`src/rtl/spi_mosi_arbiter.sv`:
```
// Two-requester round-robin arbiter that frames each granted {address, data}
// pair with spi_cs and shifts it out MSB first on spi_mosi_out.
module spi_mosi_arbiter #(
    parameter int unsigned CS_SETUP = 1,
    parameter int unsigned CS_IDLE  = 2
) (
    input  logic        spi_clk,
    input  logic        reset,
    input  logic        req0,
    input  logic [7:0]  add0,
    input  logic [7:0]  data0,
    output logic        ack0,
    input  logic        req1,
    input  logic [7:0]  add1,
    input  logic [7:0]  data1,
    output logic        ack1,
    output logic        spi_cs,
    output logic        spi_mosi_out,
    output logic        busy,
    output logic        done,
    output logic        grant_id,
    output logic [15:0] frame_cnt
);

    typedef enum logic [2:0] {
        IDLE,
        SETUP,
        ADDR,
        DATA,
        GAP
    } state_e;

    localparam logic [3:0] SETUP_LAST = 4'(CS_SETUP - 1);
    localparam logic [3:0] IDLE_LAST  = 4'(CS_IDLE - 1);

    state_e      state_q, state_d;
    logic [3:0]  cnt_q, cnt_d;
    logic [2:0]  bit_q, bit_d;
    logic [15:0] shift_q, shift_d;
    logic        prio_q, prio_d;
    logic        ack0_q, ack0_d;
    logic        ack1_q, ack1_d;
    logic        cs_q, cs_d;
    logic        mosi_q, mosi_d;
    logic        busy_q, busy_d;
    logic        done_q, done_d;
    logic        grant_q, grant_d;
    logic [15:0] frame_cnt_q, frame_cnt_d;
    logic        win;

    always_comb begin
        state_d     = state_q;
        cnt_d       = cnt_q;
        bit_d       = bit_q;
        shift_d     = shift_q;
        prio_d      = prio_q;
        ack0_d      = 1'b0;
        ack1_d      = 1'b0;
        done_d      = 1'b0;
        cs_d        = cs_q;
        mosi_d      = mosi_q;
        busy_d      = busy_q;
        grant_d     = grant_q;
        frame_cnt_d = frame_cnt_q;
        win         = 1'b0;

        unique case (state_q)
            IDLE: begin
                cs_d   = 1'b1;
                mosi_d = 1'b0;
                busy_d = 1'b0;
                if (req0 || req1) begin
                    // A lone request wins outright; a tie goes to the priority holder.
                    win     = (req0 && req1) ? prio_q : req1;
                    shift_d = win ? {add1, data1} : {add0, data0};
                    ack0_d  = ~win;
                    ack1_d  = win;
                    grant_d = win;
                    prio_d  = ~win;
                    cs_d    = 1'b0;
                    busy_d  = 1'b1;
                    cnt_d   = '0;
                    state_d = SETUP;
                end
            end
            SETUP: begin
                if (cnt_q == SETUP_LAST) begin
                    mosi_d  = shift_q[15];
                    shift_d = {shift_q[14:0], 1'b0};
                    bit_d   = 3'd7;
                    state_d = ADDR;
                end else begin
                    cnt_d = cnt_q + 4'd1;
                end
            end
            ADDR: begin
                mosi_d  = shift_q[15];
                shift_d = {shift_q[14:0], 1'b0};
                if (bit_q == 3'd0) begin
                    bit_d   = 3'd7;
                    state_d = DATA;
                end else begin
                    bit_d = bit_q - 3'd1;
                end
            end
            DATA: begin
                if (bit_q == 3'd0) begin
                    cs_d        = 1'b1;
                    mosi_d      = 1'b0;
                    done_d      = 1'b1;
                    frame_cnt_d = frame_cnt_q + 16'd1;
                    cnt_d       = '0;
                    state_d     = GAP;
                end else begin
                    mosi_d  = shift_q[15];
                    shift_d = {shift_q[14:0], 1'b0};
                    bit_d   = bit_q - 3'd1;
                end
            end
            GAP: begin
                if (cnt_q == IDLE_LAST) begin
                    busy_d  = 1'b0;
                    state_d = IDLE;
                end else begin
                    cnt_d = cnt_q + 4'd1;
                end
            end
            default: begin
                state_d = IDLE;
            end
        endcase
    end

    always_ff @(posedge spi_clk) begin
        if (reset) begin
            state_q     <= IDLE;
            cnt_q       <= '0;
            bit_q       <= '0;
            shift_q     <= '0;
            prio_q      <= 1'b0;
            ack0_q      <= 1'b0;
            ack1_q      <= 1'b0;
            cs_q        <= 1'b1;
            mosi_q      <= 1'b0;
            busy_q      <= 1'b0;
            done_q      <= 1'b0;
            grant_q     <= 1'b0;
            frame_cnt_q <= '0;
        end else begin
            state_q     <= state_d;
            cnt_q       <= cnt_d;
            bit_q       <= bit_d;
            shift_q     <= shift_d;
            prio_q      <= prio_d;
            ack0_q      <= ack0_d;
            ack1_q      <= ack1_d;
            cs_q        <= cs_d;
            mosi_q      <= mosi_d;
            busy_q      <= busy_d;
            done_q      <= done_d;
            grant_q     <= grant_d;
            frame_cnt_q <= frame_cnt_d;
        end
    end

    assign ack0         = ack0_q;
    assign ack1         = ack1_q;
    assign spi_cs       = cs_q;
    assign spi_mosi_out = mosi_q;
    assign busy         = busy_q;
    assign done         = done_q;
    assign grant_id     = grant_q;
    assign frame_cnt    = frame_cnt_q;

endmodule

```
`config.mk`:
```
export PLATFORM = asap7
export DESIGN_NAME = spi_mosi_arbiter
export DESIGN_NICKNAME = d
export VERILOG_FILES = /design/src/rtl/spi_mosi_arbiter.sv
export SDC_FILE = /design/constraint.sdc
export NUM_CORES = 1
export LEC_CHECK = 0
export BUFFER_PORTS_ARGS = -buffer_cell BUFx2_ASAP7_75t_R
export CAP_MARGIN = 20
export CORE_MARGIN = 1
export CORE_UTILIZATION = 51
export CORNER = WC
export CTS_CLUSTER_SIZE = 28
export DETAILED_ROUTE_END_ITERATION = 10
export PLACE_DENSITY_LB_ADDON = 0.12
export SLEW_MARGIN = 10
export SYNTH_ARGS = -nofsm -noshare
export SYNTH_HDL_FRONTEND = slang
export SYNTH_SLANG_ARGS = --single-unit
```
`constraint.sdc`:
```
# times in ps, capacitances in fF
create_clock -name spi_clk -period 400 [get_ports spi_clk]
set_input_delay 20 -clock spi_clk [delete_from_list [all_inputs] [get_ports spi_clk]]
set_output_delay 20 -clock spi_clk [all_outputs]
set_load 2 [all_outputs]
```
-- After elaboration in Yosys (flattened, before gate mapping)
Cells that the tools add are included.
- flip-flop bits (word level): 50
- input bits: 36
- output and inout port bits: 23
- word-level logic and storage cells: 85
- add/subtract/negate cells: 3
- equal/unequal tests: 13
- multiplexer cells: 31
- bitwise logic cells: 4
- reductions and logical operators: 21
- operators with widths (operator ; number):
    two-way mux 16 bit ; 4
    case mux 16 bit (4 select lines) ; 1
    two-way mux 3 bit ; 8
    adder 16 x 1 -> 16 bit (second input constant) ; 1
    two-way mux 4 bit ; 4
    inequality test 2 bit (second input constant) ; 8
    case mux 4 bit (4 select lines) ; 1
    case mux 3 bit (5 select lines) ; 1
    AND reduction 2 bit ; 5
    AND reduction 5 bit ; 2
    case mux 3 bit (3 select lines) ; 1
    two-way mux 1 bit ; 8
    nonzero test 4 bit ; 2
    equality test 3 x 2 -> 1 bit (second input constant) ; 2
    zero test 3 bit ; 2
    adder 4 x 1 -> 4 bit (second input constant) ; 1
    equality test 4 x 1 -> 1 bit (second input constant) ; 1
    zero test 4 bit ; 1
    inverter 1 bit ; 4
    case mux 1 bit (2 select lines) ; 2
    case mux 1 bit (4 select lines) ; 1
    AND reduction 4 bit ; 1
    nonzero test 2 bit ; 2
    equality test 3 x 1 -> 1 bit (second input constant) ; 1
    other kinds (8) ; 8

-- Depth between registers and ports, before layout
Gate-level depths: netlist of run 1.
- word-level depth: 5
- gate-level depth with buffers: 9
- mapped depth without buffers: 5

-- Worst setup path before layout of run 1
OpenSTA, ideal clock, no wires.
- kind: register to register
- start point: register bit_q[1]
- end point: register shift_q[10]
- library setup time: 27.3 ps
- arrival time: 414.1 ps
- data required time: 372.7 ps
- setup slack: -41.4 ps
- cell stages (with the launch flop): 9
- path buffers: 3
- clock period less this slack: 441.4 ps
- cells stage by stage: DFFHQNx1 > NAND3x1 > OR3x1 > BUFx6f > AND4x2 > AND2x4 > BUFx12f > AO32x1 > BUFx3
- word-level cells in the longest chain between the ends: 3
- RTL lines (what ; RTL line ; text):
    start, declared ; 38 ; logic [2:0] bit_q, bit_d;
    start signal, assigned ; 152 ; bit_q <= bit_d;
    zero test 3 bit ; 107 ; if (bit_q == 3'd0) begin
    inequality test 2 bit (no source line) ; - ;
    AND reduction 4 bit (no source line) ; - ;
    end signal, assigned ; 153 ; shift_q <= shift_d;
    end, declared ; 39 ; logic [15:0] shift_q, shift_d;
Every way passes these cells.
A chain may end at the register's enable or synchronous reset.

-- Final worst setup path of run 1
- start point: register state_q[1]
- end point: register frame_cnt_q[4], in the netlist frame_cnt[4]
- word-level cells in the longest chain between the ends: 2
- RTL lines (what ; RTL line ; text):
    start, declared ; 36 ; state_e state_q, state_d;
    start signal, assigned ; 150 ; state_q <= state_d;
    equality test 3 x 2 -> 1 bit ; 67 ; unique case (state_q)
    AND reduction 2 bit (no source line) ; - ;
    end signal, assigned ; 162 ; frame_cnt_q <= frame_cnt_d;
    end, declared ; 48 ; logic [15:0] frame_cnt_q, frame_cnt_d;
Every way passes these cells.

==> impl_metrics.json, run 1 <==
{
  "status": "finished with violations",
  "failed_checks": "negative setup slack",
  "power.total_uw": 516,
  "synth_largest_area_cell": "DFFHQNx1",
  "netlist_instances": 335,
  "via_per_inst": 6.41,
  "switchingPower_uw": 179,
  "cts_tree": "built",
  "p_sw_share_pct": 34.7,
  "dp_hpwl_um": 586,
  "critPathLaunchType": "flop",
  "clock-root-buffer": "BUFx2",
  "ios": 59,
  "synth-simple-area-share_pct": 27.1,
  "core_um2": 80.4,
  "holdPathEnd": "spi_mosi_out$_SDFFE_PP0P_",
  "grt_pass1_vias": 3098,
  "avgSynthCellArea_um2": 0.125,
  "power.internal_uw": 337,
  "synth_area_leaders": "DFFHQNx1 (35%), AND2x2 (6.9%), AO221x1 (5.6%), INVx1 (5.2%), OR3x1 (5.0%)",
  "ys_seq_area_share_pct": 34.9,
  "wirelength_um": 808,
  "die_y_um": 11.0,
  "setup_slack_ps": -0.0527,
  "synth_area_um2": 41.7,
  "endpoint_kind": "flop",
  "hold_ws_ps": 4.26,
  "power_frac_comb_pct": 54.3,
  "p_seq_share_pct": 34.2,
  "setup_viol": 1,
  "worst_slew_pin_slew_ps": 186,
  "synth-main-ff-cell": "DFFHQNx1",
  "relSlewSlack_pct": 41.9,
  "synth_top_area_share_pct": 34.9,
  "vias": 3178,
  "detail_route.iter0.violations": 112,
  "worst-setup-path-type": "flop to flop",
  "syn2layout_area_growth_pct": 20.8,
  "p_per_area_nw_per_um2": 10200,
  "path_clk_slew_ps": 70,
  "maxCapViolCount": 0,
  "drive_above_1_share_pct": 45.1,
  "synthAdderAreaFrac_pct": 0,
  "antenna_left": 0,
  "drc": 0,
  "ys_ff_latch": 50,
  "synth_compound_area_share_pct": 19.5,
  "io_buffers": 58,
  "fin_crit_sh_pct": 100,
  "synth_xor_xnor_area_share_pct": 4.82,
  "fmax_mhz": 2500,
  "gp_congestion": 0.530,
  "hold_depth": 3,
  "hold_path_class": "input pin to flop",
  "worstHoldStart": "reset",
  "ir_worst_vdd_mv": 3.01,
  "fp-row-count": 33,
  "numCtsBuffers": 5,
  "cts.sinks": 50,
  "ys_warn_count": 1,
  "hold_viol": 0,
  "p_clk_share_pct": 11.5,
  "yosys-top-cells-count": "DFFHQNx1 (50), INVx1 (50), AND2x2 (33)",
  "grt_max_degree": 28,
  "antenna_cells": 0,
  "die-area_um2": 122,
  "syn_nets": 371,
  "synth_comb_area_leader": "simple AND/OR/NAND/NOR gates",
  "finalMaxSlewViolations": 0,
  "rr_endpoint": "frame_cnt[4]$_SDFFE_PP0P_",
  "required_ps": 464,
  "rr_worst_depth": 6,
  "rr_startpoint": "state_q[1]$_SDFFE_PP0P_",
  "wl_per_cell_um": 1.63,
  "die_w_um": 11.0,
  "placed_cells": 457,
  "grt_pass1_wl_um": 1330,
  "synthArstFlopShare_pct": 0,
  "cts_buffer_depth": 2,
  "fillers": 472,
  "tns_ps": -0.0527,
  "start_util_pct": 52.0,
  "fin_cells": 496,
  "grt.overflow.total": 0,
  "crit_fanout": 6,
  "rsz0062_at_grt": "yes",
  "cp_data_arrival_time_ps": 464,
  "power_leakage_uw": 0.644,
  "r2r_slack_ps": -0.05,
  "htree_levels": 2,
  "clk_latency_ps": 86,
  "drt_pass1_iterations": 4,
  "clock_skew_ps": 9.69,
  "ys_types": 35,
  "fin_crit_ps": 400,
  "final_core_util_pct": 62.7,
  "grt_use_total_pct": 8.08,
  "fin_nets": 465
}
-- layout by cell type, fill, tap and decap left out, drive strengths merged --
cell	n
AND2	36
AND3	13
AND4	5
AND5	1
AO21	9
AO221	16
AO32	16
AOI21	7
AOI211	1
BUF	130
DFFHQN	50
INV	51
NAND2	5
NAND3	3
NOR2	7
NOR3	1
OA21	5
OA211	4
OAI21	9
OAI22	1
OR2	7
OR3	24
OR4	10
OR5	7
XNOR2	11
XOR2	1
-- layer usage --
layer,GRT usage [%],wire [um],vias to the layer above
M6,0,0,0
M1,-,-,1331
M3,15.1,369,158
M7,0,0,-
M4,2.89,66,38
M5,2.15,29,0
M2,19.4,342,1651
-- worst max path at each step --
stage | slack (ps) | startpoint | cells after the start | to
floorplan | -38 | bit_q[0]$_SDFFE_PP0P_ | 8 | shift_q[10]$_SDFFE_PP0P_
global placement | 1 | state_q[0]$_SDFFE_PP0P_ | 5 | frame_cnt[13]$_SDFFE_PP0P_
detailed placement | -2 | state_q[0]$_SDFFE_PP0P_ | 5 | frame_cnt[13]$_SDFFE_PP0P_
CTS | -4 | state_q[1]$_SDFFE_PP0P_ | 5 | frame_cnt[13]$_SDFFE_PP0P_
global route | -13 | state_q[1]$_SDFFE_PP0P_ | 7 | cnt_q[0]$_SDFFE_PP0P_
finish | -0.05 | state_q[1]$_SDFFE_PP0P_ | 6 | frame_cnt[4]$_SDFFE_PP0P_
-- layout make-up --
cell class                      count  area, um2  area share [%]
Sequential cell                    50       14.6            28.9
Multi-Input combinational cell    199       21.7            42.9
Inverter                           51       2.25            4.45
Tap cell                           66       1.92            3.82
Timing Repair Buffer              122       9.26            18.4
Clock buffer                        8      0.758            1.50
-- kinds of logic after synthesis --
group,after synthesis
simple gates,118
buf+inv,87
compound gates,68
flops,50
xor+xnor,12
-- repair_timing --
item,in CTS,in global routing
resized for setup,3,4
setup buffers,6,4
setup endpoints to repair,24,28
endpoints found under the hold margin,18,2
gates cloned,0,1
hold buffers,19,1
pin swaps,7,4
-- power by group through the flow --
stage | registers [uW] | clock network [uW] | logic, uW
5_1_grt | 178 | 63.0 | 294
4_1_cts | 177 | 59.9 | 275
3_3_place_gp | 182 | 0 | 265
2_1_floorplan | 184 | 0 | 255
3_5_place_dp | 182 | 0 | 267
6_report | 177 | 59.2 | 280
-- registers in the layout (all words and copies together), names as in the netlist --
name          count
grant_id          1
shift_q          16
frame_cnt        16
bit_q             3
busy              1
cnt_q             4
spi_cs            1
spi_mosi_out      1
ack0              1
state_q           3
prio_q            1
ack1              1
done              1
-- critical path, cell delays in order (launching register included) --
cell and delay, ps:
DFFHQNx1 95, OR2x2 44, OR4x2 80, BUFx3 38, OR3x1 50, XNOR2x2 46
AND2x2 28
-- metrics by stage --
stage / instance area (um2) / setup slack (ps)
final: 50.4 / -0.0527
after global routing: 50.4 / -12.7
after CTS: 49.9 / -4.33
after detailed placement: 47.2 / -1.78
after global placement: 47.2 / 1.23
after floorplan: 41.9 / -37.5
(Power assumes the default switching activity.)
==> run 2, diff against run 1 <==
CORE_ASPECT_RATIO = 0.5   (was unset)
CORE_UTILIZATION = 60   (was 51)
clock period = 518 ps   (was 400 ps; I/O delays follow)
==> run 2 against run 1 <==
Net effect: the flow now finishes without violations; worst hold slack improved by 6.2 ps; maximum frequency decreased by 12%; highest routed layer unchanged; final area decreased by 9.7%; combinational power decreased by 32%; core utilization increased by 5.8 points; non-clock buffer count decreased by 52.
==> impl_metrics.json, run 2 (synthesis gave the netlist of run 1 again) <==
{
  "required_ps": 581,
  "clk_latency_ps": 83,
  "gp_congestion": 0.519,
  "crit_fanout": 12,
  "drt_pass1_iterations": 4,
  "relSlewSlack_pct": 32.1,
  "cts.sinks": 50,
  "rr_worst_depth": 5,
  "cts_tree": "built",
  "worst_slew_pin_slew_ps": 217,
  "p_sw_share_pct": 34.5,
  "via_per_inst": 7.11,
  "dp_hpwl_um": 526,
  "clock-root-buffer": "BUFx4",
  "vias": 2980,
  "maxCapViolCount": 0,
  "multiInputGateArea_um2": 21.5,
  "ios": 59,
  "setup_slack_ps": 65.0,
  "power.internal_uw": 248,
  "grt_pass1_wl_um": 1190,
  "numCtsBuffers": 5,
  "hold_viol": 0,
  "wirelength_um": 702,
  "fillers": 382,
  "status": "complete, no violations",
  "start_util_pct": 62.8,
  "io_buffers": 58,
  "final_core_util_pct": 68.6,
  "core_um2": 66.4,
  "worst-setup-path-type": "flop to flop",
  "p_per_area_nw_per_um2": 8340,
  "seq_area_um2": 14.6,
  "grt_pass1_vias": 2847,
  "antenna_left": 0,
  "layout_commonest_cell": "BUFx2",
  "power_leakage_uw": 0.564,
  "fp-row-count": 21,
  "fin_crit_ps": 453,
  "antenna_cells": 0,
  "power_frac_comb_pct": 49.8,
  "detail_route.iter0.violations": 107,
  "fin_area_um2": 45.5,
  "grt_use_total_pct": 8.30,
  "dp_slack_ps": 71.9,
  "setup_viol": 0,
  "cp_data_arrival_time_ps": 516,
  "critPathLaunchType": "flop",
  "finalMaxSlewViolations": 0,
  "path_clk_slew_ps": 41,
  "die_y_um": 7.90,
  "clock_skew_ps": 5.51,
  "grt.overflow.total": 0,
  "fin_crit_sh_pct": 87.4,
  "mostFrequentLayoutCells": "BUFx2 (71), INVx1 (50), DFFHQNx1 (50), AND2x2 (33), OR3x1 (24)",
  "hold_path_class": "input pin to flop",
  "tns_ps": 0,
  "postPlaceCellArea_um2": 44.4,
  "ir_worst_vdd_mv": 3.43,
  "wl_per_cell_um": 1.68,
  "die_w_um": 13.8,
  "cts_buffer_depth": 2,
  "syn2layout_area_growth_pct": 9.12,
  "fmax_mhz": 2210,
  "drc": 0,
  "drive_above_1_share_pct": 37.1,
  "cts_setup_buffers": 0,
  "grt_max_degree": 28,
  "p_clk_share_pct": 13.6,
  "hold_depth": 3,
  "placed_cells": 407,
  "p_seq_share_pct": 36.6,
  "fin_cells": 419,
  "switchingPower_uw": 131,
  "cts_resized": 0,
  "fin_nets": 412,
  "endpoint_kind": "flop",
  "rsz0062_at_grt": "no",
  "htree_levels": 2,
  "die-area_um2": 109
}
## run 2: path summary, 6_finish.rpt
path                              start                         end  slack (ps)
hold reg to reg     spi_cs$_SDFFE_PP1P_         spi_cs$_SDFFE_PP1P_          78
setup reg to reg  bit_q[1]$_SDFFE_PP0P_  frame_cnt[13]$_SDFFE_PP0P_          65
setup / recovery  bit_q[1]$_SDFFE_PP0P_  frame_cnt[13]$_SDFFE_PP0P_          65
hold / removal                  add1[0]     shift_q[8]$_SDFFE_PP0P_          10
## run 2: worst max-delay path, cell delays in order (launching register included)
cell and delay [ps]:
DFFHQNx1 114, NAND3x1 42, OR4x1 111, OR5x1 101, OAI21x1 23, AND3x1 39
## run 2: metrics by stage
stage / hold slack (ps) / total power [uW]
4_1_cts: 10.2 / 380
5_1_grt: 7.03 / 393
6_report: 10.4 / 380
3_3_place_gp: 77.9 / 327
2_1_floorplan: 45.9 / 337
3_5_place_dp: 77.3 / 329
## run 2: metal layers
metal,GRT usage (%),part of all wire (%),routed length (um)
M7,0,0,0
M6,0,0,0
M5,2.36,3.1,22
M4,3.13,10,72
M3,17.0,48,337
M2,18.0,38,269
## run 2: repair_timing
action | 4_1_cts | 5_1_grt
endpoints found under the hold margin | 5 | 0
endpoints found under the setup margin | 0 | 0
hold buffers | 4 | 0
## run 2: cell type report
cell class | instances | area share (%)
Multi-Input combinational cell | 198 | 47.2
Sequential cell | 50 | 32.0
Timing Repair Buffer | 70 | 11.2
Inverter | 51 | 4.93
Tap cell | 42 | 2.69
Clock buffer | 8 | 1.98
## run 2: power groups by stage
stage | clock network, uW | registers, uW | logic (uW)
after floorplan | 0 | 142 | 194
after global placement | 0 | 143 | 184
after detailed placement | 0 | 143 | 186
after CTS | 52.1 | 139 | 189
after global routing | 54.6 | 140 | 198
final | 51.6 | 139 | 189
==> run 3, diff against run 2 <==
==> constraint.sdc (replaced) <==
# times in ps, capacitances in fF
create_clock -name spi_clk -period 518 [get_ports spi_clk]
set_input_delay 103.6 -clock spi_clk [delete_from_list [all_inputs] [get_ports spi_clk]]
set_output_delay 103.6 -clock spi_clk [all_outputs]
set_load 2 [all_outputs]
==> run 3 against run 2 <==
Net effect: clock power decreased by 14%; critical path depth unchanged; critical path type unchanged; maximum frequency decreased by 0.85%; sequential cell count unchanged; final area decreased by 0.90%; worst hold slack improved by 56 ps; core utilization decreased by 0.61 points; die area unchanged; clock skew increased by 1.3 ps; non-clock buffer count decreased by 3; routed wire length increased by 2.3%.
==> impl_metrics.json, run 3 (synthesis gave the netlist of run 1 again) <==
{
  "gp_congestion": 0.515,
  "vias": 3010,
  "path_clk_slew_ps": 42,
  "cp_data_arrival_time_ps": 518,
  "r2r_slack_ps": 61,
  "grt.overflow.total": 0,
  "hold_ws_ps": 66.6,
  "fp-row-count": 21,
  "crit_fanout": 12,
  "syn2layout_area_growth_pct": 8.14,
  "tns_ps": 0,
  "ios": 59,
  "required_ps": 579,
  "maxCapViolCount": 0,
  "fin_crit_ps": 457,
  "status": "complete, no violations",
  "multiInputGateArea_um2": 21.5,
  "cts_buffer_depth": 2,
  "setup_slack_ps": 61.2,
  "seq_area_um2": 14.6,
  "grt_max_degree": 28,
  "p_per_area_nw_per_um2": 8220,
  "drt_pass1_iterations": 4,
  "critPathLaunchType": "flop",
  "io_buffers": 58,
  "clk_latency_ps": 83,
  "worst_slew_pin_slew_ps": 185,
  "antenna_left": 0,
  "endpoint_kind": "flop",
  "fin_crit_sh_pct": 88.2,
  "mostFrequentLayoutCells": "BUFx2 (66), INVx1 (50), DFFHQNx1 (50), AND2x2 (33), OR3x1 (24)",
  "cts_resized": 0,
  "dp_slack_ps": 68.5,
  "wirelength_um": 718,
  "dp_hpwl_um": 539,
  "die-area_um2": 109,
  "power_leakage_uw": 0.557,
  "htree_levels": 2,
  "rsz0062_at_grt": "no",
  "hold_viol": 0,
  "cts_setup_buffers": 0,
  "die_y_um": 7.90,
  "grt_pass1_wl_um": 1200,
  "relSlewSlack_pct": 42.1,
  "start_util_pct": 62.8,
  "grt_use_total_pct": 8.28,
  "cts.sinks": 50,
  "antenna_cells": 0,
  "via_per_inst": 7.25,
  "cts_tree": "built",
  "core_um2": 66.4,
  "drive_above_1_share_pct": 36.5,
  "fillers": 389,
  "ir_worst_vdd_mv": 3.55,
  "hold_path_class": "input pin to flop",
  "detail_route.iter0.violations": 101,
  "drc": 0,
  "clock_skew_ps": 6.79,
  "wl_per_cell_um": 1.73,
  "clock-root-buffer": "BUFx4",
  "fmax_mhz": 2190,
  "postCtsHoldBufs": 0,
  "finalMaxSlewViolations": 0,
  "worst-setup-path-type": "flop to flop",
  "die_w_um": 13.8,
  "layout_commonest_cell": "BUFx2",
  "numCtsBuffers": 5,
  "fin_nets": 409,
  "setup_viol": 0,
  "grt_pass1_vias": 2805
}
run 3: changes by cell type in the layout (fill, tap and decap cells not counted):
cell,previous run,this run
BUFx10,1,0
INVx3,0,1
BUFx2,71,66
BUFx3,0,1
run 3: worst paths after layout:
kind	start	to	cells after the start
worst min-delay path	req1	busy$_SDFFE_PP0P_	3
worst max register to register	bit_q[1]$_SDFFE_PP0P_	frame_cnt[13]$_SDFFE_PP0P_	5
worst max-delay path	bit_q[1]$_SDFFE_PP0P_	frame_cnt[13]$_SDFFE_PP0P_	5
worst min register to register	spi_cs$_SDFFE_PP1P_	spi_cs$_SDFFE_PP1P_	1
run 3: per-stage QoR:
stage / instance area (um2) / util [%] / std cells / power, uW
after floorplan: 41.7 / - / 335 / 337
after global placement: 44.4 / 66.9 / 408 / 327
after detailed placement: 44.4 / 66.9 / 408 / 330
after CTS: 45.1 / 67.9 / 415 / 371
after global routing: 45.1 / 67.9 / 415 / 384
final: 45.1 / 67.9 / 415 / 371
run 3: worst max-delay path, stage by stage, from the launching register on:
cell      delay, ps
DFFHQNx1        114
NAND3x1          42
OR4x1           112
OR5x1           102
OAI21x1          25
AND3x1           39
run 3: layout make-up:
class | instances | share of cell area, %
inverter | 51 | 4.97
clock buffer | 6 | 1.39
multi-input combinational | 198 | 47.6
clock inverter | 1 | 0.161
timing repair buffer | 67 | 10.9
sequential | 50 | 32.3
tap | 42 | 2.71
run 3: report_power, final:
| group | switching, uW | internal (uW) |
|---|---|---|
| sequential | 10.9 | 128 |
| combinational | 92.9 | 94.6 |
| clock | 27.1 | 17.1 |
run 3: layer usage:
metal | vias to the layer above | global-route usage (%) | routed length [um] | share of wire [%]
M7 | - | 0 | 0 | 0
M6 | 0 | 0 | 0 | 0
M5 | 0 | 1.74 | 24 | 3.3
M4 | 26 | 3.16 | 71 | 9.9
M3 | 171 | 17.4 | 342 | 48
M2 | 1594 | 17.9 | 280 | 39
M1 | 1219 | - | - | -
